The PDK used here is ASAP7 with modified .lib files: the timing, capacitance and power values were changed, while the .lef, .gds and wire RC files are unchanged. All results below are for the modified .lib, and differ from what the original PDK gives.

### src/rtl/lab_pkg.sv
// Shared Lab/LMS path definitions: Q-format widths, stage payload structs and
// the 2^(k/64) mantissa table, which is generated at elaboration time.
package lab_pkg;

  localparam int LOG_W      = 16;
  localparam int LOG_INT_W  = 3;
  localparam int LIN_W      = 16;
  localparam int LIN_FRAC_W = 8;
  localparam int MANT_W     = 17;
  localparam int LUT_IDX_W  = 6;
  localparam int LUT_N      = (1 << LUT_IDX_W) + 1;
  localparam int LO_W       = LOG_W - LOG_INT_W - LUT_IDX_W;
  localparam int IDX_W      = LUT_IDX_W + 1;

  typedef struct packed {
    logic [LOG_INT_W-1:0] integ;
    logic [LUT_IDX_W-1:0] idx;
    logic [LO_W-1:0]      lo;
  } s1_t;

  typedef struct packed {
    logic [LOG_INT_W-1:0] integ;
    logic [MANT_W-1:0]    m;
  } s2_t;

  function automatic logic [127:0] isqrt128(input logic [127:0] x);
    logic [127:0] num, res, b;
    num = x;
    res = '0;
    b   = 128'd1 << 126;
    for (int i = 0; i < 64; i++) begin
      if (num >= res + b) begin
        num = num - (res + b);
        res = (res >> 1) + b;
      end else begin
        res = res >> 1;
      end
      b = b >> 2;
    end
    return res;
  endfunction

  // Entry k = round(2^(k/64) * 2^15). Roots 2^(1/2^j) are built by repeated
  // integer square roots in Q60, so the table carries no hand-typed constants.
  function automatic logic [LUT_N*MANT_W-1:0] mant_tbl();
    logic [6:1][127:0]         root;
    logic [127:0]              acc;
    logic [LUT_N*MANT_W-1:0]   tbl;
    tbl     = '0;
    root[1] = isqrt128(128'd2 << 120);
    for (int j = 2; j <= 6; j++) root[j] = isqrt128(root[j-1] << 60);
    for (int k = 0; k < LUT_N; k++) begin
      acc = 128'd1 << 60;
      if (k == LUT_N - 1) acc = 128'd2 << 60;
      else
        for (int j = 1; j <= 6; j++)
          if (k[6-j]) acc = (acc * root[j]) >> 60;
      tbl[k*MANT_W +: MANT_W] = MANT_W'((acc + (128'd1 << 44)) >> 45);
    end
    return tbl;
  endfunction

  localparam logic [LUT_N*MANT_W-1:0] MANT_TBL = mant_tbl();

endpackage

### src/rtl/exp2_mant_lut.sv
// Combinational mantissa table lookup: idx (0..64) -> Q2.15 value of 2^(idx/64).
module exp2_mant_lut
  import lab_pkg::*;
(
  input  logic [IDX_W-1:0]  i_idx,
  output logic [MANT_W-1:0] o_mant
);

  always_comb begin
    o_mant = '0;
    if (i_idx <= IDX_W'(LUT_N - 1)) o_mant = MANT_TBL[int'(i_idx)*MANT_W +: MANT_W];
  end

endmodule

### src/rtl/exp2_lms.sv
// Antilog for the Lab->RGB return path: Q3.13 log2 in, Q8.8 linear out, 3 stages.
// EXP2_INTERP_EN enables linear interpolation between table entries.
module exp2_lms
  import lab_pkg::*;
#(
  parameter int FRAC_LUT_BITS = 6,
  parameter int LAT           = 3
) (
  input  logic              i_clk,
  input  logic              i_rst,
  input  logic              i_valid,
  output logic              o_ready,
  input  logic [LOG_W-1:0]  i_log,
  output logic              o_valid,
  input  logic              i_ready,
  output logic [LIN_W-1:0]  o_lin
);

  localparam int SH_W     = MANT_W + (1 << LOG_INT_W) - 1;
  localparam int SCALE_SH = MANT_W - 2 - LIN_FRAC_W;
  localparam int RND      = 1 << (SCALE_SH - 1);

  logic              en, accept;
  logic [LAT:1]      vld_pipe_q, vld_pipe_d;
  s1_t               s1_q, s1_d;
  s2_t               s2_q, s2_d;
  logic [LIN_W-1:0]  lin_q, lin_d;
  logic [MANT_W-1:0] mant_a, m;
  logic [SH_W-1:0]   shifted, rounded;
  logic [LIN_W-1:0]  scaled;

  assign en      = !vld_pipe_q[LAT] || i_ready;
  assign accept  = i_valid && en;
  assign o_ready = en;
  assign o_valid = vld_pipe_q[LAT];
  assign o_lin   = lin_q;

`ifdef EXP2_INTERP_EN
  logic [MANT_W-1:0]      mant_b, diff;
  logic [MANT_W+LO_W-1:0] prod;

  exp2_mant_lut u_lut_a (.i_idx({1'b0, s1_q.idx}),         .o_mant(mant_a));
  exp2_mant_lut u_lut_b (.i_idx({1'b0, s1_q.idx} + 7'd1),  .o_mant(mant_b));

  always_comb begin
    diff = mant_b - mant_a;
    prod = {{LO_W{1'b0}}, diff} * {{MANT_W{1'b0}}, s1_q.lo};
    m    = mant_a + prod[MANT_W+LO_W-1:LO_W];
  end
`else
  logic unused_lo;

  // Nearest-entry rounding: the top bit of lo picks idx or idx+1.
  exp2_mant_lut u_lut_a (
    .i_idx ({1'b0, s1_q.idx} + {{LUT_IDX_W{1'b0}}, s1_q.lo[LO_W-1]}),
    .o_mant(mant_a)
  );

  assign m         = mant_a;
  assign unused_lo = ^s1_q.lo[LO_W-2:0];
`endif

  always_comb begin
    shifted = {{(SH_W-MANT_W){1'b0}}, s2_q.m} << s2_q.integ;
    rounded = (shifted + SH_W'(RND)) >> SCALE_SH;
    scaled  = (|rounded[SH_W-1:LIN_W]) ? '1 : rounded[LIN_W-1:0];
  end

  always_comb begin
    vld_pipe_d = vld_pipe_q;
    s1_d       = s1_q;
    s2_d       = s2_q;
    lin_d      = lin_q;
    if (en) begin
      vld_pipe_d = {vld_pipe_q[LAT-1:1], accept};
      s1_d.integ = i_log[LOG_W-1 -: LOG_INT_W];
      s1_d.idx   = i_log[LOG_W-LOG_INT_W-1 -: FRAC_LUT_BITS];
      s1_d.lo    = i_log[LOG_W-LOG_INT_W-FRAC_LUT_BITS-1:0];
      s2_d.integ = s1_q.integ;
      s2_d.m     = m;
      // o_lin moves only when a valid sample lands on the output
      if (vld_pipe_q[LAT-1]) lin_d = scaled;
    end
  end

  always_ff @(posedge i_clk) begin
    if (i_rst) begin
      vld_pipe_q <= '0;
      s1_q       <= '0;
      s2_q       <= '0;
      lin_q      <= '0;
    end else begin
      vld_pipe_q <= vld_pipe_d;
      s1_q       <= s1_d;
      s2_q       <= s2_d;
      lin_q      <= lin_d;
    end
  end

endmodule

### config.mk
export PLATFORM = asap7
export DESIGN_NAME = exp2_lms
export DESIGN_NICKNAME = d
export VERILOG_FILES = /design/src/rtl/lab_pkg.sv /design/src/rtl/exp2_mant_lut.sv /design/src/rtl/exp2_lms.sv
export SDC_FILE = /design/constraint.sdc
export NUM_CORES = 1
export LEC_CHECK = 0
export ABC_AREA = 1
export BUFFER_PORTS_ARGS = -buffer_cell BUFx3_ASAP7_75t_R
export CAP_MARGIN = 10
export CORE_ASPECT_RATIO = 1.1
export CORE_MARGIN = 1
export CORE_UTILIZATION = 43
export CORNER = TC
export CTS_CLUSTER_DIAMETER = 25
export DETAILED_ROUTE_END_ITERATION = 16
export GPL_ROUTABILITY_DRIVEN = 0
export GPL_TIMING_DRIVEN = 1
export PLACE_DENSITY_LB_ADDON = 0.3
export SYNTH_ARGS = -nofsm -noshare
export SYNTH_HDL_FRONTEND = slang
export SYNTH_HIERARCHICAL = 1
export SYNTH_MINIMUM_KEEP_SIZE = 0
export SYNTH_SLANG_ARGS = --single-unit
export TC_NLDM_LIB_FILES = /design/modified/asap7sc7p5t_AO_RVT_TT_nldm_211120.lib /design/modified/asap7sc7p5t_INVBUF_RVT_TT_nldm_220122.lib /design/modified/asap7sc7p5t_OA_RVT_TT_nldm_211120.lib /design/modified/asap7sc7p5t_SIMPLE_RVT_TT_nldm_211120.lib /design/modified/asap7sc7p5t_SEQ_RVT_TT_nldm_220123.lib
### constraint.sdc
# times in ps, capacitances in fF
create_clock -name i_clk -period 440 [get_ports i_clk]
set_clock_uncertainty 10 [all_clocks]
set_input_delay 22 -clock i_clk [delete_from_list [all_inputs] [get_ports i_clk]]
set_output_delay 22 -clock i_clk [all_outputs]
set_load 1 [all_outputs]
### asap7_excerpts/config.mk
# Some lines of asap7/config.mk
# The design's config.mk overrides what is set with ?=.
export DONT_USE_CELLS          = *x1p*_ASAP7* *xp*_ASAP7*
export DONT_USE_CELLS          += SDF* ICG*
export MIN_ROUTING_LAYER       ?= M2
export MIN_CLK_ROUTING_LAYER   ?= M4
export MAX_ROUTING_LAYER       ?= M7
### asap7_excerpts/tech.lef
# Some lines of asap7/lef/asap7_tech_1x_201209.lef
LAYER M1
  TYPE ROUTING ;
  DIRECTION VERTICAL ;
  PITCH 0.036 ;
  WIDTH 0.018 ;
END M1
LAYER M2
  TYPE ROUTING ;
  DIRECTION HORIZONTAL ;
  WIDTH 0.018 ;
  PITCH 0.045 0.036 ;
END M2
LAYER M3
  TYPE ROUTING ;
  DIRECTION VERTICAL ;
  PITCH 0.036 ;
  WIDTH 0.018 ;
END M3
LAYER M4
  TYPE ROUTING ;
  DIRECTION HORIZONTAL ;
  PITCH 0.048 ;
  WIDTH 0.024 ;
END M4
LAYER M5
  TYPE ROUTING ;
  DIRECTION VERTICAL ;
  PITCH 0.048 ;
  WIDTH 0.024 ;
END M5
LAYER M6
  TYPE ROUTING ;
  DIRECTION HORIZONTAL ;
  PITCH 0.064 ;
  WIDTH 0.032 ;
END M6
LAYER M7
  TYPE ROUTING ;
  DIRECTION VERTICAL ;
  PITCH 0.064 ;
  WIDTH 0.032 ;
  TYPE ROUTING ;
  DIRECTION VERTICAL ;
END M7
# Some lines of asap7/lef/asap7sc7p5t_28_R_1x_220121a.lef
SITE asap7sc7p5t
  CLASS CORE ;
  SIZE 0.054 BY 0.270 ;
END asap7sc7p5t
### asap7_excerpts/setRC.tcl
# Some lines of asap7/setRC.tcl
# Resistance in kohm and capacitance in fF, per um of wire. Final timing uses extracted values instead.
set_layer_rc -layer M2 -resistance 4.62311E-02 -capacitance 1.84542E-01
set_layer_rc -layer M3 -resistance 3.63251E-02 -capacitance 1.53955E-01
set_layer_rc -layer M4 -resistance 2.03083E-02 -capacitance 1.89434E-01
set_layer_rc -layer M5 -resistance 1.93005E-02 -capacitance 1.71593E-01
set_layer_rc -layer M6 -resistance 1.18619E-02 -capacitance 1.76146E-01
set_layer_rc -layer M7 -resistance 1.25311E-02 -capacitance 1.47030E-01
set_wire_rc -signal -resistance 3.23151E-02 -capacitance 1.73323E-01
set_wire_rc -clock -resistance 5.13971E-02 -capacitance 1.44549E-01
### asap7_excerpts/modified/cells.lib
/* modified .lib: these are not the original PDK's values */
/* An excerpt, not the whole library; the values are the modified ones that the flow read. It holds,
   for a selection of cell families, the type with the most instances after synthesis of the first
   run. Some cells of the worst setup path after layout of the first run are included. Some of that
   path's arcs have their delay table, with only the index points near the path's slews and loads.
   Of an arc's conditions, only those that set its delay on the path are kept. The other tables are
   samples, cut to their first index points. All files have the units and conditions of the first.
   Everything else is left out. */
/* /design/modified/asap7sc7p5t_AO_RVT_TT_nldm_211120.lib (modified) */
library (asap7sc7p5t_AO_RVT_TT_nldm_211120) {
  delay_model : table_lookup;
  capacitive_load_unit (1,ff);
  leakage_power_unit : "1pW";
  time_unit : "1ps";
  voltage_unit : "1V";
  nom_voltage : 0.7;
  lu_table_template (delay_template_7x7_x1) {
    variable_1 : input_net_transition;
    variable_2 : total_output_net_capacitance;
  }
  power_lut_template (power_template_7x7_x1) {
    variable_1 : input_transition_time;
    variable_2 : total_output_net_capacitance;
  }
  cell (AOI211x1_ASAP7_75t_R) {
    area : 0.17496;
    pin (Y) {
      direction : output;
      function : "(!A1 * !B * !C) + (!A2 * !B * !C)";
      timing () {
        related_pin : "B";
        timing_sense : negative_unate;
        timing_type : combinational;
        when : "(!A1 * A2 * !C)";
        cell_rise (delay_template_7x7_x1) {
          index_1 ("10, 20");
          index_2 ("0.72, 1.44");
          values ( \
            "9.80159, 12.7471", \
            "11.5181, 14.4965" \
          );
        }
      }
    }
    pin (A1) {
      direction : input;
      capacitance : 0.993836;
    }
    pin (A2) {
      direction : input;
      capacitance : 1.09512;
    }
    pin (B) {
      direction : input;
      capacitance : 1.06561;
    }
    pin (C) {
      direction : input;
      capacitance : 1.16667;
    }
  }
  cell (AOI21x1_ASAP7_75t_R) {
    area : 0.11664;
    leakage_power () {
      value : 129.498;
    }
    pin (Y) {
      direction : output;
      function : "(!A1 * !B) + (!A2 * !B)";
      internal_power () {
        related_pin : "B";
        when : "(!A1 * !A2)";
        rise_power (power_template_7x7_x1) {
          index_1 ("5, 10");
          index_2 ("0.36, 0.72");
          values ( \
            "0.175023, 0.177747", \
            "0.171059, 0.174446" \
          );
        }
      }
    }
    pin (A1) {
      direction : input;
      capacitance : 1.34615;
    }
    pin (A2) {
      direction : input;
      capacitance : 1.16558;
    }
    pin (B) {
      direction : input;
      capacitance : 1.37259;
    }
  }
}
/* /design/modified/asap7sc7p5t_INVBUF_RVT_TT_nldm_220122.lib (modified) */
library (asap7sc7p5t_INVBUF_RVT_TT_nldm_211120) {
  lu_table_template (delay_template_7x7_x1) {
    variable_1 : input_net_transition;
    variable_2 : total_output_net_capacitance;
  }
  cell (BUFx2_ASAP7_75t_R) {
    area : 0.0729;
    leakage_power () {
      value : 160.983;
    }
    pin (Y) {
      direction : output;
      function : "A";
    }
    pin (A) {
      direction : input;
      capacitance : 0.502222;
    }
  }
  cell (BUFx6f_ASAP7_75t_R) {
    area : 0.1458;
    pin (Y) {
      direction : output;
      function : "A";
      timing () {
        related_pin : "A";
        timing_sense : positive_unate;
        timing_type : combinational;
        cell_rise (delay_template_7x7_x1) {
          index_1 ("20, 40");
          index_2 ("23.04, 46.08");
          values ( \
            "36.3714, 52.741", \
            "41.8248, 58.2296" \
          );
        }
      }
    }
    pin (A) {
      direction : input;
      capacitance : 1.1307;
    }
  }
  cell (INVx1_ASAP7_75t_R) {
    area : 0.04374;
    leakage_power () {
      value : 48.0893;
    }
    pin (Y) {
      direction : output;
      function : "!A";
      timing () {
        related_pin : "A";
        timing_sense : negative_unate;
        timing_type : combinational;
        cell_rise (delay_template_7x7_x1) {
          index_1 ("10, 20, 40");
          index_2 ("0.72, 1.44, 2.88, 5.76");
          values ( \
            "8.96034, 11.9644, 17.8323, 29.6001", \
            "11.941, 15.7267, 21.7995, 33.4312", \
            "16.1606, 21.3196, 29.0832, 41.1608" \
          );
        }
      }
    }
    pin (A) {
      direction : input;
      capacitance : 0.706718;
    }
  }
}
/* /design/modified/asap7sc7p5t_OA_RVT_TT_nldm_211120.lib (modified) */
library (asap7sc7p5t_OA_RVT_TT_nldm_211120) {
  lu_table_template (delay_template_7x7_x1) {
    variable_1 : input_net_transition;
    variable_2 : total_output_net_capacitance;
  }
  cell (OA21x2_ASAP7_75t_R) {
    area : 0.10206;
    leakage_power () {
      value : 117.363;
    }
    pin (Y) {
      direction : output;
      function : "(A1 * B) + (A2 * B)";
      timing () {
        related_pin : "A2";
        timing_sense : positive_unate;
        timing_type : combinational;
        cell_rise (delay_template_7x7_x1) {
          index_1 ("20, 40");
          index_2 ("1.44, 2.88");
          values ( \
            "17.3062, 19.8643", \
            "21.016, 23.6091" \
          );
        }
      }
    }
    pin (A1) {
      direction : input;
      capacitance : 0.604606;
    }
    pin (A2) {
      direction : input;
      capacitance : 0.637531;
    }
    pin (B) {
      direction : input;
      capacitance : 0.624193;
    }
  }
}
/* /design/modified/asap7sc7p5t_SIMPLE_RVT_TT_nldm_211120.lib (modified) */
library (asap7sc7p5t_SIMPLE_RVT_TT_nldm_211120) {
  lu_table_template (delay_template_7x7_x1) {
    variable_1 : input_net_transition;
    variable_2 : total_output_net_capacitance;
  }
  power_lut_template (power_template_7x7_x1) {
    variable_1 : input_transition_time;
    variable_2 : total_output_net_capacitance;
  }
  cell (AND2x2_ASAP7_75t_R) {
    area : 0.08748;
    leakage_power () {
      value : 149.786;
    }
    pin (Y) {
      direction : output;
      function : "(A * B)";
      timing () {
        related_pin : "A";
        timing_sense : positive_unate;
        timing_type : combinational;
        cell_rise (delay_template_7x7_x1) {
          index_1 ("5, 10");
          index_2 ("1.44, 2.88, 5.76");
          values ( \
            "16.0897, 19.0566, 24.2114", \
            "17.0927, 20.0506, 25.2252" \
          );
        }
      }
    }
    pin (A) {
      direction : input;
      capacitance : 0.65249;
    }
    pin (B) {
      direction : input;
      capacitance : 0.710535;
    }
  }
  cell (NAND2x1_ASAP7_75t_R) {
    area : 0.08748;
    leakage_power () {
      value : 93.9726;
    }
    pin (Y) {
      direction : output;
      function : "(!A) + (!B)";
      timing () {
        related_pin : "A";
        timing_sense : negative_unate;
        timing_type : combinational;
        cell_fall (delay_template_7x7_x1) {
          index_1 ("20, 40");
          index_2 ("1.44, 2.88, 5.76");
          values ( \
            "9.33004, 12.4873, 18.3641", \
            "11.5795, 15.27, 21.781" \
          );
        }
      }
      internal_power () {
        related_pin : "B";
        rise_power (power_template_7x7_x1) {
          index_1 ("5, 10");
          index_2 ("0.72, 1.44");
          values ( \
            "0.137665, 0.143142", \
            "0.13225, 0.13654" \
          );
        }
      }
    }
    pin (A) {
      direction : input;
      capacitance : 1.0694;
    }
    pin (B) {
      direction : input;
      capacitance : 1.06956;
    }
  }
  cell (NOR2x1_ASAP7_75t_R) {
    area : 0.08748;
    leakage_power () {
      value : 75.4978;
    }
    pin (Y) {
      direction : output;
      function : "(!A * !B)";
      timing () {
        related_pin : "B";
        timing_sense : negative_unate;
        timing_type : combinational;
        cell_fall (delay_template_7x7_x1) {
          index_1 ("40, 80, 160");
          index_2 ("2.88, 5.76");
          values ( \
            "29.3488, 40.7611", \
            "39.3169, 54.5469", \
            "52.9667, 74.0214" \
          );
        }
      }
    }
    pin (A) {
      direction : input;
      capacitance : 1.07146;
    }
    pin (B) {
      direction : input;
      capacitance : 1.08838;
    }
  }
  cell (OR3x1_ASAP7_75t_R) {
    area : 0.08748;
    leakage_power () {
      value : 69.1505;
    }
    pin (Y) {
      direction : output;
      function : "(A) + (B) + (C)";
      timing () {
        related_pin : "A";
        timing_sense : positive_unate;
        timing_type : combinational;
        cell_fall (delay_template_7x7_x1) {
          index_1 ("10, 20");
          index_2 ("1.44, 2.88");
          values ( \
            "38.2804, 45.7409", \
            "41.8861, 49.3374" \
          );
        }
      }
    }
    pin (A) {
      direction : input;
      capacitance : 0.585594;
    }
    pin (B) {
      direction : input;
      capacitance : 0.547531;
    }
    pin (C) {
      direction : input;
      capacitance : 0.547815;
    }
  }
  cell (XOR2x2_ASAP7_75t_R) {
    area : 0.16038;
    leakage_power () {
      value : 327.834;
    }
    pin (Y) {
      direction : output;
      function : "(A * !B) + (!A * B)";
      timing () {
        related_pin : "A";
        timing_sense : negative_unate;
        timing_type : combinational;
        when : "B";
        cell_rise (delay_template_7x7_x1) {
          index_1 ("20, 40");
          index_2 ("1.44, 2.88, 5.76");
          values ( \
            "48.1703, 53.0639, 61.5273", \
            "54.9062, 59.8486, 68.3183" \
          );
        }
      }
    }
    pin (A) {
      direction : input;
      capacitance : 1.12342;
    }
    pin (B) {
      direction : input;
      capacitance : 1.18588;
    }
  }
}
/* /design/modified/asap7sc7p5t_SEQ_RVT_TT_nldm_220123.lib (modified) */
library (asap7sc7p5t_SEQ_RVT_TT_nldm_220123) {
  lu_table_template (delay_template_7x7) {
    variable_1 : input_net_transition;
    variable_2 : total_output_net_capacitance;
  }
  power_lut_template (passive_power_template_7x1) {
    variable_1 : input_transition_time;
  }
  cell (DFFHQNx1_ASAP7_75t_R) {
    area : 0.2916;
    leakage_power () {
      value : 202.169;
    }
    pin (QN) {
      direction : output;
      function : "IQN";
      timing () {
        related_pin : "CLK";
        timing_sense : non_unate;
        timing_type : rising_edge;
        cell_fall (delay_template_7x7) {
          index_1 ("10, 20, 40");
          index_2 ("0.72, 1.44, 2.88");
          values ( \
            "51.3775, 57.0795, 66.1446", \
            "54.9433, 60.6469, 69.7102", \
            "61.0883, 66.7831, 75.8445" \
          );
        }
      }
    }
    pin (CLK) {
      direction : input;
      capacitance : 0.512715;
      internal_power () {
        when : "(!D * !QN)";
        fall_power (passive_power_template_7x1) {
          index_1 ("5, 10");
          values ( \
            "0.28118, 0.279498" \
          );
        }
      }
    }
    pin (D) {
      direction : input;
      capacitance : 0.603528;
    }
    ff (IQN,IQNN) {
      clocked_on : "CLK";
      next_state : "!D";
    }
  }
}
(results with the modified .lib)
# ---- Cells and area after synthesis of the first run, for the excerpt's cell types
# cell n total_area_um2
set synth_cells_by_type {}
lappend synth_cells_by_type {NAND2x1 117 10.235}
lappend synth_cells_by_type {OA21x2 90 9.185}
lappend synth_cells_by_type {AOI21x1 83 9.681}
lappend synth_cells_by_type {INVx1 73 3.193}
lappend synth_cells_by_type {DFFHQNx1 49 14.288}
lappend synth_cells_by_type {AND2x2 18 1.575}
lappend synth_cells_by_type {NOR2x1 16 1.400}
lappend synth_cells_by_type {BUFx2 16 1.166}
lappend synth_cells_by_type {BUFx6f 11 1.604}
lappend synth_cells_by_type {XOR2x2 10 1.604}
lappend synth_cells_by_type {AOI211x1 6 1.050}
lappend synth_cells_by_type {OR3x1 2 0.175}
lappend synth_cells_by_type {{other types (29)} 197 23.663}
lappend synth_cells_by_type {total 688 78.819}

# ---- Worst setup path after layout of the first run, arc by arc
# Loads are pin plus wire capacitance. Wire resistance can move a delay away from a plain table lookup.
dict set report layout_path_start {
  path_type {register to register}
  launch_clock_arrival_ps 65.4
}
# cell pins edges wire_delay_in_ps input_transition_ps output_load_fF cell_delay_ps
set layout_arcs {}
lappend layout_arcs {DFFHQNx1 {CLK to QN} {rise to fall} 0.0 34.3 2.78 73.3}
lappend layout_arcs {INVx1 {A to Y} {fall to rise} 0.2 37.8 1.80 22.5}
lappend layout_arcs {NAND2x1 {A to Y} {rise to fall} 0.1 26.5 2.03 11.3}
lappend layout_arcs {OR3x1 {A to Y} {fall to fall} 0.2 14.1 2.56 45.4}
lappend layout_arcs {XOR2x2 {A to Y} {fall to rise} 0.3 32.0 2.26 54.9}
lappend layout_arcs {BUFx6f {A to Y} {rise to rise} 0.3 22.0 29.43 36.5}
lappend layout_arcs {NOR2x1 {B to Y} {rise to fall} 3.6 57.1 5.66 45.6}
lappend layout_arcs {AO21x1 {A2 to Y} {fall to fall} 0.3 67.9 2.43 27.5}
lappend layout_arcs {OAI21x1 {A2 to Y} {fall to rise} 0.2 15.7 1.31 10.7}
lappend layout_arcs {AOI21x1 {A2 to Y} {rise to fall} 0.2 16.0 1.18 8.0}
lappend layout_arcs {AOI211x1 {B to Y} {fall to rise} 0.1 16.9 1.40 13.7}
lappend layout_arcs {OA21x2 {A2 to Y} {rise to rise} 0.2 22.2 0.70 16.4}
lappend layout_arcs {OA21x2 {B to Y} {rise to rise} 0.1 8.1 0.67 14.2}
dict set report layout_capture {
  arrival_time_ps 451.3
  required_time_ps 482.8
  setup_slack_ps 31.4
}

(results with the modified .lib)
==> results list, run 1 <==
- Run status: finished clean
- In the routed design, unresolved DRC markers number 0.
* Post-synthesis instance area: 78.8 µm²
- Cells after Synth: 688
- The via count of the first global-routing pass was ~5600.
- WL M4: 75 µm
- The count of buffers added on input and output ports is 31.
- Fraction of the yosys area taken by sequential cells: a little under a fifth
* Total placed cells including tap cells: 793
- Total setup violations reported at the end of the flow: 0
* Highest cell delay on the worst timing path: ~73 ps
- Launching element type of the critical path: register
- Reg2Reg Launch Point: s1_q[6]$_SDFFE_PP0P_
* Effective utilization at floorplan: 43.7%
- Routed length on M3: 828 µm
* Crit-path slowest cell: DFFHQNx1_ASAP7_75t_R
* Skew-Pair Late Insertion Delay: 65 ps
- The completed layout was analyzed and its total power is 0.352 mW.
- Row generation in the floorplan step produced 52 rows.
- In the global route stage, overall resource usage came out at 7.92%.
- The floorplan step defined a core boundary enclosing 180 µm².
* Depth of the worst register-to-register path: 12
* CTS tree: built
- The count of final hold-check violations came to 0.
* Post-synth cell types: 41
- Top layer reached by signal wires: M5
- Worst setup path startpoint: s1_q[6]$_SDFFE_PP0P_
- Share of synthesized flip-flops with an asynchronous set or reset: 0%
- The number of clock buffers added by TritonCTS is 5.
- CTS saw 49 sinks.
- The H-tree generated during clock tree synthesis spans 2 levels.
- Total Neg Setup Slack: 0 ps
* Die outline height: ~16 µm
* Global-route wire length before repair: 2580 µm
* Routed Antenna Nets: 0
* Final period util: slightly above 90%
- The finished cells cover 83.5 µm².
- After detailed routing, the average wire length per cell comes to 1.81 µm.
* Total nets after synthesis: just over 700
* N_diodes: 0
* Capturing element of the worst setup path: s2_q[4]$_SDFFE_PP0P_
- In this run the tightest slew margin relative to its limit is 56.2%.
- Fin cells: 836
- Setup repair after global routing left no endpoint under its margin.
- In this run the horizontal extent of the chip is 14.9 µm.
- A synthesized cell averages 0.115 µm².
* Nets@finish: approximately 750
* Kind of path behind the tightest hold check: in2reg
- Filler cells: between 900 and 1000
* Total power per unit cell area: 4220 nW/µm²
* R2R Setup Slk: 31 ps
- Leak pwr: 66.9 nW
* CTS max path bufs: 2
- The most numerous cell type found on the critical path is OA21x2_ASAP7_75t_R.
* Core utilization of the finished layout: a little under half
- Worst-Margin Slew: between 100 and 150 ps
- For this block, wires on M2 add up to 574 µm.
- Top flip-flop cell by instance count after synthesis: DFFHQNx1_ASAP7_75t_R
* DR vias/cell: approximately 6.8
- The worst-case IR drop observed on VDD is ~1600 µV.
- For this run, the detailed router's first-pass iteration total came to 3.
* Destination of the worst register-to-register timing path: s2_q[4]$_SDFFE_PP0P_
* Slew Viols, Final: 0
- Across all layers, the routed design uses between 5000 and 6000 vias.
* Ys Warns: 33
* Area of the multi-input gates: 53.9 µm²
- The worst setup path is of the reg2reg kind.
* Detailed Route Iter0 Violations: roughly 110
- Critical Path RT: 483 ps
- The die covers 241 µm².
* Total length of routed wires: approximately 1500 µm
- Prior to clock tree synthesis, the placed netlist has a worst setup slack of 41.1 ps.
* Post-layout minimum cycle time: 409 ps
- From synthesis to final layout, the design area changed by 5.88%.
* Largest fanout of any net on the critical path: 28
- Number of synthesized register bits: 49
- The total overflow left after global routing is 0.
- Hold timing on the final database bottoms out at a slack of roughly 6.4 ps.
- After clock tree synthesis, the clock-pin slew on the worst setup and hold paths is about 34 ps.
- Worst Setup Slack, final: roughly 31 ps
* Layout cell share with drive strength beyond 1: 34.3%
- Max-cap check violation count: 0
- After legalization and detailed placement, the total HPWL measured 1160 µm.
* Data arrival, critical path: roughly 450 ps
- Entering global routing, the biggest net connects 41 pins.
- Total cell area at the placement stage: 79.9 µm²
- Setup crit end kind: register
* Sequential cell area: 14.3 µm²
- Buffer cell driving the clock tree root: BUFx4_ASAP7_75t_R
* Maximum clock rate: 2450 MHz
- Critical path, cell by cell: INVx1 > NAND2x1 > OR3x1 > XOR2x2 > BUFx6f > NOR2x1 > AO21x1 > OAI21x1 > AOI21x1 > AOI211x1 > OA21x2 > OA21x2
* Hold Path Cell Cnt: 5
- Number of top-level design ports: 38
[layout make-up]
| type | count | share of cell area, % |
|---|---|---|
| multi-input cells | 506 | 64.6 |
| flip-flops and latches | 49 | 17.1 |
| repair buffers | 83 | 8.30 |
| inverters | 86 | 5.17 |
| well taps | 104 | 3.63 |
| clock buffers | 5 | 0.611 |
| clock inverters | 3 | 0.594 |
[report_power, final]
group / internal [mW] / leakage (nW) / total, mW / switching (mW)
logic: 0.0642 / 56.1 / 0.202 / 0.138
clock network: 0.0187 / 1.03 / 0.0703 / 0.0515
registers: 0.0711 / 9.77 / 0.0792 / 0.00804
[layout by cell type (no fill, tap or decap), types with 3 or more instances in the layout]
cell / n
NAND2x1_ASAP7_75t_R: 117
NAND3x1_ASAP7_75t_R: 15
DFFHQNx1_ASAP7_75t_R: 48
INVx5_ASAP7_75t_R: 3
BUFx2_ASAP7_75t_R: 35
AOI21x1_ASAP7_75t_R: 83
BUFx3_ASAP7_75t_R: 45
INVx2_ASAP7_75t_R: 6
NOR2x1_ASAP7_75t_R: 16
BUFx6f_ASAP7_75t_R: 3
INVx1_ASAP7_75t_R: 73
AND3x1_ASAP7_75t_R: 9
AO21x1_ASAP7_75t_R: 51
OA211x2_ASAP7_75t_R: 7
AOI211x1_ASAP7_75t_R: 6
OAI21x1_ASAP7_75t_R: 54
NAND2x2_ASAP7_75t_R: 11
XOR2x2_ASAP7_75t_R: 10
BUFx4_ASAP7_75t_R: 5
OA21x2_ASAP7_75t_R: 90
NOR2x2_ASAP7_75t_R: 4
AND2x2_ASAP7_75t_R: 18
[routing by layer]
layer | up-vias | track usage, %
M4 | 31 | 1.10
M5 | 0 | 1.83
M3 | 199 | 17.6
M7 | - | 0
M6 | 0 | 0
M2 | 3130 | 17.4
M1 | 2364 | -
[repair_timing]
action,CTS,global route
endpoints found under the hold margin,20,0
setup buffers,0,0
gates resized for setup,0,0
hold buffers,35,0
[registers in the layout, summed over array words and instances, names as in the netlist]
register	cells
o_lin	16
s1_q	10
s2_q	20
vld_pipe_q	3
[Yosys cell counts (6+ instances only)]
master                number  area [µm²]
NAND2x1_ASAP7_75t_R      117        10.2
OA21x2_ASAP7_75t_R        90        9.19
AOI21x1_ASAP7_75t_R       83        9.68
INVx1_ASAP7_75t_R         73        3.19
OAI21x1_ASAP7_75t_R       54        6.30
AO21x1_ASAP7_75t_R        51        4.46
DFFHQNx1_ASAP7_75t_R      49        14.3
AND2x2_ASAP7_75t_R        18        1.57
BUFx2_ASAP7_75t_R         16        1.17
NOR2x1_ASAP7_75t_R        16        1.40
NAND3x1_ASAP7_75t_R       15        2.41
BUFx6f_ASAP7_75t_R        11        1.60
NAND2x2_ASAP7_75t_R       11        1.60
XOR2x2_ASAP7_75t_R        10        1.60
AND3x1_ASAP7_75t_R         9       0.787
BUFx12f_ASAP7_75t_R        8        2.10
OA211x2_ASAP7_75t_R        7       0.816
AOI211x1_ASAP7_75t_R       6        1.05
INVx2_ASAP7_75t_R          6       0.350
[worst max-delay path, delay by kind of cell (launching register included)]
family | cells | cell delay, ps
xor gates and xnor gates | 1 | 55
DFF | 1 | 73
and+or+nand+nor | 3 | 102
AOI/OAI and AO/OA | 6 | 90
buffers and inverters | 2 | 59
[kinds of logic after synthesis]
group	Yosys count	synth area share, %
buffers and inverters	133	13.5
flip-flops	49	18.1
XOR/XNOR	11	2.24
AO/OA/AOI/OAI	297	41.1
AND/OR/NAND/NOR	198	25.0
[worst min path at each step]
stage | startpoint | end | slack [ps]
after CTS | i_rst | o_lin[8]$_SDFFE_PP0P_ | 4
after detailed placement | i_log[9] | s1_q[9]$_SDFFE_PP0P_ | 37
after global placement | i_log[8] | s1_q[8]$_SDFFE_PP0P_ | 37
after floorplan | i_log[10] | s1_q[10]$_SDFFE_PP0P_ | 21
after global routing | i_rst | o_lin[10]$_SDFFE_PP0P_ | 5
final | i_rst | o_lin[15]$_SDFFE_PP0P_ | 6
No activity file was read; power rests on OpenSTA's default activity.
==> run 2: changes to the inputs <==
--- a/config.mk
+++ b/config.mk
@@ -19,2 +19,3 @@
 export PLACE_DENSITY_LB_ADDON = 0.3
+export SKIP_CTS_REPAIR_TIMING = 1
 export SYNTH_ARGS = -nofsm -noshare
==> constraint.sdc (replaced) <==
# times in ps, capacitances in fF
create_clock -name i_clk -period 440 [get_ports i_clk]
set_clock_uncertainty 10 [all_clocks]
set_input_delay 110 -clock i_clk [delete_from_list [all_inputs] [get_ports i_clk]]
set_output_delay 110 -clock i_clk [all_outputs]
set_load 1 [all_outputs]
(results with the modified .lib)
==> run 2 against run 1 <==
  * Global-route usage shrank 0.29 points
  * Core utilization shrank 1.5 points
  * Final cell count decreased by 4.2%
  * First-iteration DRC count down 31%
  * Final area decreased by 3.2%
  * Power decreased by 1.6%
  * Non-clock buffer count shrank 35
  * Flip-flop and latch count did not move
  * Sequential share of layout area is 0.57 points higher
  * Combinational power is 2% lower
  * Critical path type unchanged
  * Largest power group unchanged
==> results list, run 2 (same netlist as run 1, synthesis figures left out) <==
- Worst Setup Slack, final: 32.1 ps (was 31.4 ps)
- The startpoint class of the critical path is a register (unchanged).
- Register name with the most flops: s2_q (unchanged)
- Slew Viols, Final: 0 (unchanged)
- The data arrival at the endpoint of the critical path was 450 ps (was 451 ps).
* Depth of the critical timing path with buffers and inverters included: 13 (was 12)
- The final worst hold slack came to 49.5 ps (was 6.37 ps).
* Crit-path slowest cell: DFFHQNx1_ASAP7_75t_R (unchanged)
- The peak ir drop on the vdd network is 1580 µV (was 1630 µV).
- Final cell area excluding filler cells: 80.8 µm² (was 83.5 µm²)
- Routed Antenna Nets: 0 (unchanged)
- The final critical-path required period is 408 ps (was 409 ps).
- The data required time of the worst path came to 482 ps (was 483 ps).
* Standard-cell row count: 52 (unchanged)
- The vias after detailed routing is 5640 (was 5724).
- The global-route wire length before repair is 2500 µm (was 2580 µm).
* Highest-count cells in the layout ignoring fill and taps: NAND2x1_ASAP7_75t_R (117), OA21x2_ASAP7_75t_R (90), AOI21x1_ASAP7_75t_R (83) (unchanged)
* Max-cap check violation count: 0 (unchanged)
* CTS Buf Count: 5 (unchanged)
- The area of the die came to 241 µm² (unchanged).
- The DRC violation count after routing was 0 (unchanged).
* Post-route total power: 0.346 mW (was 0.352 mW)
- Setup repair after global routing missed its margin: no (unchanged).
- Die outline height: 16.2 µm (unchanged)
- The clock edge transition at the registers on the reported setup and hold paths was 35 ps (was 34 ps).
- The number of DRC markers after the initial detailed-route iteration is 75 (was 108).
- The antenna diode count is 0 (unchanged).
* CTS tree: built (unchanged)
- The detailed placement HPWL is 1170 µm (was 1160 µm).
- Global Route Usage Sum: 7.63% (was 7.92%)
- The total length of routed M3 wires is 788 µm (was 828 µm).
- The number of buffer cells added on primary ports was 31 (unchanged).
* Capturing element of the worst setup path: s2_q[2]$_SDFFE_PP0P_ (was s2_q[4]$_SDFFE_PP0P_)
- The class of the most critical setup path is reg2reg (unchanged).
- Layout overhead on the synthesized area: 2.50% (was 5.88%)
- Depth of the worst register-to-register path: 13 (was 12)
- CTS max path bufs: 2 (unchanged)
* Maximum number of pins on one net before global-route repair: 41 (unchanged)
* Setup crit end kind: register (unchanged)
- The critical register-to-register path startpoint was s1_q[6]$_SDFFE_PP0P_ (unchanged).
- TritonRoute pass-1 iters: 3 (unchanged)
* Effective utilization at floorplan: 43.7% (unchanged)
* Overall overflow remaining after global route: 0 (unchanged)
- The total leakage power came to 64.2 nW (was 66.9 nW).
- Top layer reached by signal wires: M5 (unchanged)
- Worst setup slack after placement: 40.8 ps (was 41.1 ps)
- Layout cell share with drive strength beyond 1: 31.0% (was 34.3%)
- Critical path, cell by cell: INVx1 > NAND2x1 > OR3x1 > XOR2x2 > INVx1 > BUFx6f > AND2x2 > AOI21x1 > AOI21x1 > OAI21x1 > AOI21x1 > OA21x2 > OA21x2 (was INVx1 > NAND2x1 > OR3x1 > XOR2x2 > BUFx6f > NOR2x1 > AO21x1 > OAI21x1 > AOI21x1 > AOI211x1 > OA21x2 > OA21x2)
- The count of final hold-check violations came to 0 (unchanged).
- The wire length per cell was 1.85 µm (was 1.81 µm).
- Highest cell delay on the worst timing path: 73 ps (about the same)
- Number of sinks on the clock net: 49 (unchanged)
- Flip-flop count of the largest register, all copies and words added: 20 (unchanged)
- Run status: finished clean (unchanged).
* Final period util: 92.7% (was 92.9%)
- Destination of the worst register-to-register timing path: s2_q[2]$_SDFFE_PP0P_ (was s2_q[4]$_SDFFE_PP0P_)
* Largest fanout of any net on the critical path: 13 (was 28)
- DRT M2 WL: 582 µm (was 574 µm)
- Total cell area at the placement stage: 80.0 µm² (was 79.9 µm²)
- The clock network latency to the later pin of the worst-skew pair was 65 ps (about the same).
* Maximum clock rate: 2450 MHz (about the same)
- Total power per unit cell area: 4280 nW/µm² (was 4220 nW/µm²)
* Kind of path behind the tightest hold check: in2reg (unchanged)
- The M4 routed wirelength came to 83 µm (was 75 µm).
* Die Span X: 14.9 µm (unchanged)
- Nets@finish: 716 (was 751)
- The setup slack of the most critical reg-to-reg path was 32 ps (was 31 ps).
- The total I/O pin count was 38 (unchanged).
- The H-tree depth came to 2 (unchanged).
- The standard cell core area came to 180 µm² (unchanged).
- Worst-Margin Slew: 144 ps (was 140 ps)
* Critical path buffers and inverters: 3 (was 2)
- Kind of cell with the highest combined delay on the critical path: buffers and inverters (was simple AND/OR/NAND/NOR gates)
- Total Neg Setup Slack: 0 ps (unchanged)
- The remaining max-slew budget at the tightest pin came to 55.1% (was 56.2%).
- The via count of the first global-routing pass was 5326 (was 5582).
* Total length of routed wires: 1480 µm (was 1510 µm)
- Worst setup path startpoint: s1_q[6]$_SDFFE_PP0P_ (unchanged)
- The count of final setup violators was 0 (unchanged).
* Buffer cell driving the clock tree root: BUFx4_ASAP7_75t_R (unchanged)
- Crit path top cell by count: AOI21x1_ASAP7_75t_R (was OA21x2_ASAP7_75t_R)
* Most common cell after layout, fill and taps aside: NAND2x1_ASAP7_75t_R (unchanged)
- The average vias per placed instance came to 7.04 (was 6.85).
==> run 2: worst register-to-register path, stage by stage (launching register included) <==
cell	delay [ps]
DFFHQNx1_ASAP7_75t_R	73
INVx1_ASAP7_75t_R	23
NAND2x1_ASAP7_75t_R	11
OR3x1_ASAP7_75t_R	45
XOR2x2_ASAP7_75t_R	47
INVx1_ASAP7_75t_R	45
BUFx6f_ASAP7_75t_R	45
AND2x2_ASAP7_75t_R	26
AOI21x1_ASAP7_75t_R	9
AOI21x1_ASAP7_75t_R	13
OAI21x1_ASAP7_75t_R	10
AOI21x1_ASAP7_75t_R	11
OA21x2_ASAP7_75t_R	14
OA21x2_ASAP7_75t_R	14
==> run 2: per-stage QoR <==
stage	util [%]	std cells
floorplan	-	688
global placement	44.3	793
detailed placement	44.3	793
CTS	44.8	801
global route	44.8	801
finish	44.8	801
==> run 2: worst min-delay path by stage <==
stage / end / slack, ps / startpoint / depth (start not counted)
6_report: s1_q[8]$_SDFFE_PP0P_ / 49 / i_log[8] / 2
5_1_grt: s1_q[8]$_SDFFE_PP0P_ / 45 / i_log[8] / 2
4_1_cts: s1_q[8]$_SDFFE_PP0P_ / 49 / i_log[8] / 2
3_5_place_dp: o_lin[12]$_SDFFE_PP0P_ / 52 / o_lin[12]$_SDFFE_PP0P_ / 2
3_3_place_gp: o_lin[13]$_SDFFE_PP0P_ / 52 / o_lin[13]$_SDFFE_PP0P_ / 2
2_1_floorplan: o_lin[10]$_SDFFE_PP0P_ / 50 / o_lin[10]$_SDFFE_PP0P_ / 2
==> run 2: cell type report <==
type / count / area (µm²)
Fill cell: 958 / 99.7
Multi-Input combinational cell: 506 / 53.9
Sequential cell: 49 / 14.3
Timing Repair Buffer: 48 / 4.49
Inverter: 86 / 4.32
Tap cell: 104 / 3.03
Clock buffer: 5 / 0.510
Clock inverter: 3 / 0.262
==> run 2: metal layers <==
metal	track usage, %	vias up
M1	-	2294
M2	17.5	3090
M3	16.7	224
M4	0.969	32
M5	1.42	0
M6	0	0
M7	0	-
==> run 2: power by group <==
group | total [mW] | switching (mW) | internal, mW
Sequential | 0.0793 | 0.00814 | 0.0711
Combinational | 0.198 | 0.136 | 0.0615
Clock | 0.0689 | 0.0505 | 0.0184
==> run 3: changes to the inputs <==
- ABC_AREA: 1 -> unset
- GPL_ROUTABILITY_DRIVEN: 0 -> unset
(results with the modified .lib)
==> run 3 against run 2 <==
  * Combinational power shrank 9.6%
  * Clock power shrank 2%
  * Synthesized cell count shrank 15%
  * Final area shrank 5.8%
==> results list, run 3 <==
- Leak pwr: 63.3 nW (was 64.2 nW)
- The width of the die was 14.3 µm (was 14.9 µm).
- The most used standard cell by instance count after synthesis is OA211x2_ASAP7_75t_R (was NAND2x1_ASAP7_75t_R).
- GR Util M3: 16.5% (was 16.7%)
- CP Class: reg2reg (unchanged)
- The power density of the placed cells came to 4360 nW/µm² (was 4280 nW/µm²).
* Largest fanout of any net on the critical path: 15 (was 13)
* DR vias/cell: 7.70 (was 7.04)
* Input/output buffers: 31 (unchanged)
- The H-tree depth was 2 (unchanged).
- The number of flip-flops under the largest register name was 20 (unchanged).
- The cell count after synthesis came to 582 (was 688).
- Final count of hold timing violations: 0 (unchanged)
- The CTS buffer count was 5 (unchanged).
* Vias: 5339 (was 5640)
- The synthesized cell area was 71.8 µm² (was 78.8 µm²).
- M2 capacity usage during global routing: 16.3% (was 17.5%)
- The detailed-routing iteration count for the pre-antenna-repair pass came to 3 (unchanged).
- The actual transition at the worst max-transition pin is 188 ps (was 144 ps).
- The routed wire length is 1380 µm (was 1480 µm).
- The via count of the first global-routing pass came to 4774 (was 5326).
- N_diodes: 0 (unchanged)
- The net count after synthesis came to 602 (was 708).
- The global-route wire length before repair came to 2270 µm (was 2500 µm).
* Layout cell share with drive strength beyond 1: 44.5% (was 31.0%)
* Most used routing layer in global routing: M3 (was M2)
- The final critical-path required period came to 435 ps (was 408 ps).
- Number of DRC violations after detailed routing: 0 (unchanged)
- The area of all sequential standard cells is 14.3 µm² (about the same).
* Buffer cell driving the clock tree root: BUFx4_ASAP7_75t_R (unchanged)
- Post-synthesis average cell area: 0.123 µm² (was 0.115 µm²)
- Critical Path RT: 492 ps (was 482 ps)
- Total setup violations reported at the end of the flow: 0 (unchanged)
- The clock edge transition at the registers on the reported setup and hold paths is 34 ps (was 35 ps).
- Highest-count cells in the layout ignoring fill and taps: BUFx3_ASAP7_75t_R (63), OA211x2_ASAP7_75t_R (55), NAND2x1_ASAP7_75t_R (51) (was NAND2x1_ASAP7_75t_R (117), OA21x2_ASAP7_75t_R (90), AOI21x1_ASAP7_75t_R (83)).
* Register name with the most flops: s2_q (unchanged)
* CTS tree: built (unchanged)
* Worst relative slew slack: 41.1% (was 55.1%)
- The overall die height is 15.6 µm (was 16.2 µm).
* Final cell area excluding filler cells: 76.1 µm² (was 80.8 µm²)
- Max-cap check violation count: 0 (unchanged)
* WL/cell: 1.98 µm (was 1.85 µm)
- The number of DRC markers after the initial detailed-route iteration came to 131 (was 75).
* Maximum number of pins on one net before global-route repair: 56 (was 41)
- The layout filler cell count is 819 (was 958).
- The final-stage net count is 614 (was 716).
- The detailed placement HPWL came to 1020 µm (was 1170 µm).
* Library cell with the largest summed area after synthesis: DFFHQNx1_ASAP7_75t_R (unchanged)
* Kind of path behind the tightest hold check: in2reg (unchanged)
* Standard-cell row count: 49 (was 52)
- The global-route M4 utilization came to 1.18% (was 0.969%).
- The upper clock frequency limit is 2300 MHz (was 2450 MHz).
- Most common cell after layout, fill and taps aside: BUFx3_ASAP7_75t_R (was NAND2x1_ASAP7_75t_R)
* Number of synthesized register bits: 49 (unchanged)
- Layout overhead on the synthesized area: 5.99% (was 2.50%)
* Post-synth cell types: 45 (was 41)
* Routed Antenna Nets: 0 (unchanged)
- Number of sinks on the clock net: 49 (unchanged)
- The total I/O pin count is 38 (unchanged).
- Most common library cells after synthesis: OA211x2_ASAP7_75t_R (55), NAND2x1_ASAP7_75t_R (52), DFFHQNx1_ASAP7_75t_R (49), BUFx2_ASAP7_75t_R (43), AND2x2_ASAP7_75t_R (41) (was NAND2x1_ASAP7_75t_R (117), OA21x2_ASAP7_75t_R (90), AOI21x1_ASAP7_75t_R (83), INVx1_ASAP7_75t_R (73), OAI21x1_ASAP7_75t_R (54)).
- Final period util: 98.9% (was 92.7%)
- Total die area: 223 µm² (was 241 µm²)
- The placement-stage worst setup slack came to -0.254 ps (was 40.8 ps).
- The standard cell core area was 162 µm² (was 180 µm²).
- The peak ir drop on the vdd network was 1350 µV (was 1580 µV).
- Ys Warns: 33 (unchanged)
- The fraction of synthesis flops using an asynchronous set or reset pin is 0% (unchanged).
- Area of the multi-input gates: 49.3 µm² (was 53.9 µm²)
- The clock network latency to the later pin of the worst-skew pair is 66 ps (was 65 ps).
- Run status: finished clean (unchanged).
- The total cell area at the placement stage is 74.6 µm² (was 80.0 µm²).
- Routability-driven placement congestion ratio: 0.525
- Worst Setup Slack, final: 4.93 ps (was 32.1 ps)
- Yosys top cell area share: 19.9% (was 18.1%)
- The startpoint class of the critical path is a register (unchanged).
* CTS max path bufs: 2 (unchanged)
* Largest cells by area after synthesis: DFFHQNx1_ASAP7_75t_R (20%), OA211x2_ASAP7_75t_R (8.9%), NAND2x1_ASAP7_75t_R (6.3%), AOI221x1_ASAP7_75t_R (5.1%), AND2x2_ASAP7_75t_R (5.0%) (was DFFHQNx1_ASAP7_75t_R (18%), NAND2x1_ASAP7_75t_R (13%), AOI21x1_ASAP7_75t_R (12%), OA21x2_ASAP7_75t_R (12%), OAI21x1_ASAP7_75t_R (8.0%))
- Setup crit end kind: register (unchanged)
- Data arrival, critical path: 487 ps (was 450 ps)
- Fraction of the yosys area taken by sequential cells: 19.9% (was 18.1%)
- Top flip-flop cell by instance count after synthesis: DFFHQNx1_ASAP7_75t_R (unchanged)
- Effective utilization at floorplan: 44.3% (was 43.7%)
- Overall overflow remaining after global route: 0 (unchanged)
- The number of slew-limit violations in the final report came to 0 (unchanged).
- Global Route Usage Sum: 7.48% (was 7.63%)
* Setup repair after global routing missed its margin: yes (was no)
==> run 3: changes by cell type in the layout (fill, tap and decap cells not counted), moves of 41 or more <==
cell                 change
AOI21x1_ASAP7_75t_R     -60
INVx1_ASAP7_75t_R       -41
NAND2x1_ASAP7_75t_R     -66
OA211x2_ASAP7_75t_R     +48
OA21x2_ASAP7_75t_R      -61
OAI21x1_ASAP7_75t_R     -46
==> run 3: kinds of logic after synthesis <==
logic type | synth area share [%]
DFF | 19.9
adders and majority gates | 0.366
and+or+nand+nor | 23.6
buffers and inverters | 11.6
xor gates and xnor gates | 5.08
AOI/OAI and AO/OA | 39.4
==> run 3: cell type report <==
type	instances	area share, %
Tap cell	98	3.76
Inverter	37	2.30
Clock inverter	3	0.345
Clock buffer	5	0.671
Multi-Input combinational cell	427	64.7
Sequential cell	49	18.8
Timing Repair Buffer	74	9.43
==> run 3: per-stage QoR <==
stage	TNS [ps]	utilization [%]	hold WS [ps]	cells	power, mW
6_report	0	46.9	48.3	693	0.332
5_1_grt	-13.6	46.9	44.7	693	0.346
4_1_cts	-8.48	46.5	47.5	686	0.331
3_5_place_dp	-0.254	46.0	49.9	678	0.264
3_3_place_gp	0	46.0	49.9	678	0.263
2_1_floorplan	-27.5	-	48.4	582	0.246
==> run 3: routing by layer <==
metal	up-vias	wire length, µm
M1	2134	-
M2	2955	526
M3	221	745
M4	29	72
M5	0	31
M6	0	0
M7	-	0
==> run 3: worst paths after layout <==
kind	start	slack [ps]	cells after the start	to
hold reg to reg	o_lin[6]$_SDFFE_PP0P_	50	1	o_lin[6]$_SDFFE_PP0P_
setup / recovery	s1_q[6]$_SDFFE_PP0P_	5	10	s2_q[6]$_SDFFE_PP0P_
setup reg to reg	s1_q[6]$_SDFFE_PP0P_	5	10	s2_q[6]$_SDFFE_PP0P_
hold / removal	i_log[15]	48	2	s1_q[15]$_SDFFE_PP0P_
==> run 3: critical path, cell delays in order (launching register included) <==
cell                  delay (ps)
DFFHQNx1_ASAP7_75t_R          64
OR3x1_ASAP7_75t_R             45
OR3x1_ASAP7_75t_R             47
XOR2x2_ASAP7_75t_R            66
BUFx6f_ASAP7_75t_R            40
NAND2x1_ASAP7_75t_R           13
AND3x1_ASAP7_75t_R            24
AOI211x1_ASAP7_75t_R           7
OR5x1_ASAP7_75t_R             63
OA211x2_ASAP7_75t_R           27
OA211x2_ASAP7_75t_R           21
==> run 3: power breakdown <==
group	switching, mW	internal [mW]	total [mW]
clock	0.0494	0.0182	0.0676
combinational	0.108	0.0708	0.179
sequential	0.0134	0.0714	0.0849
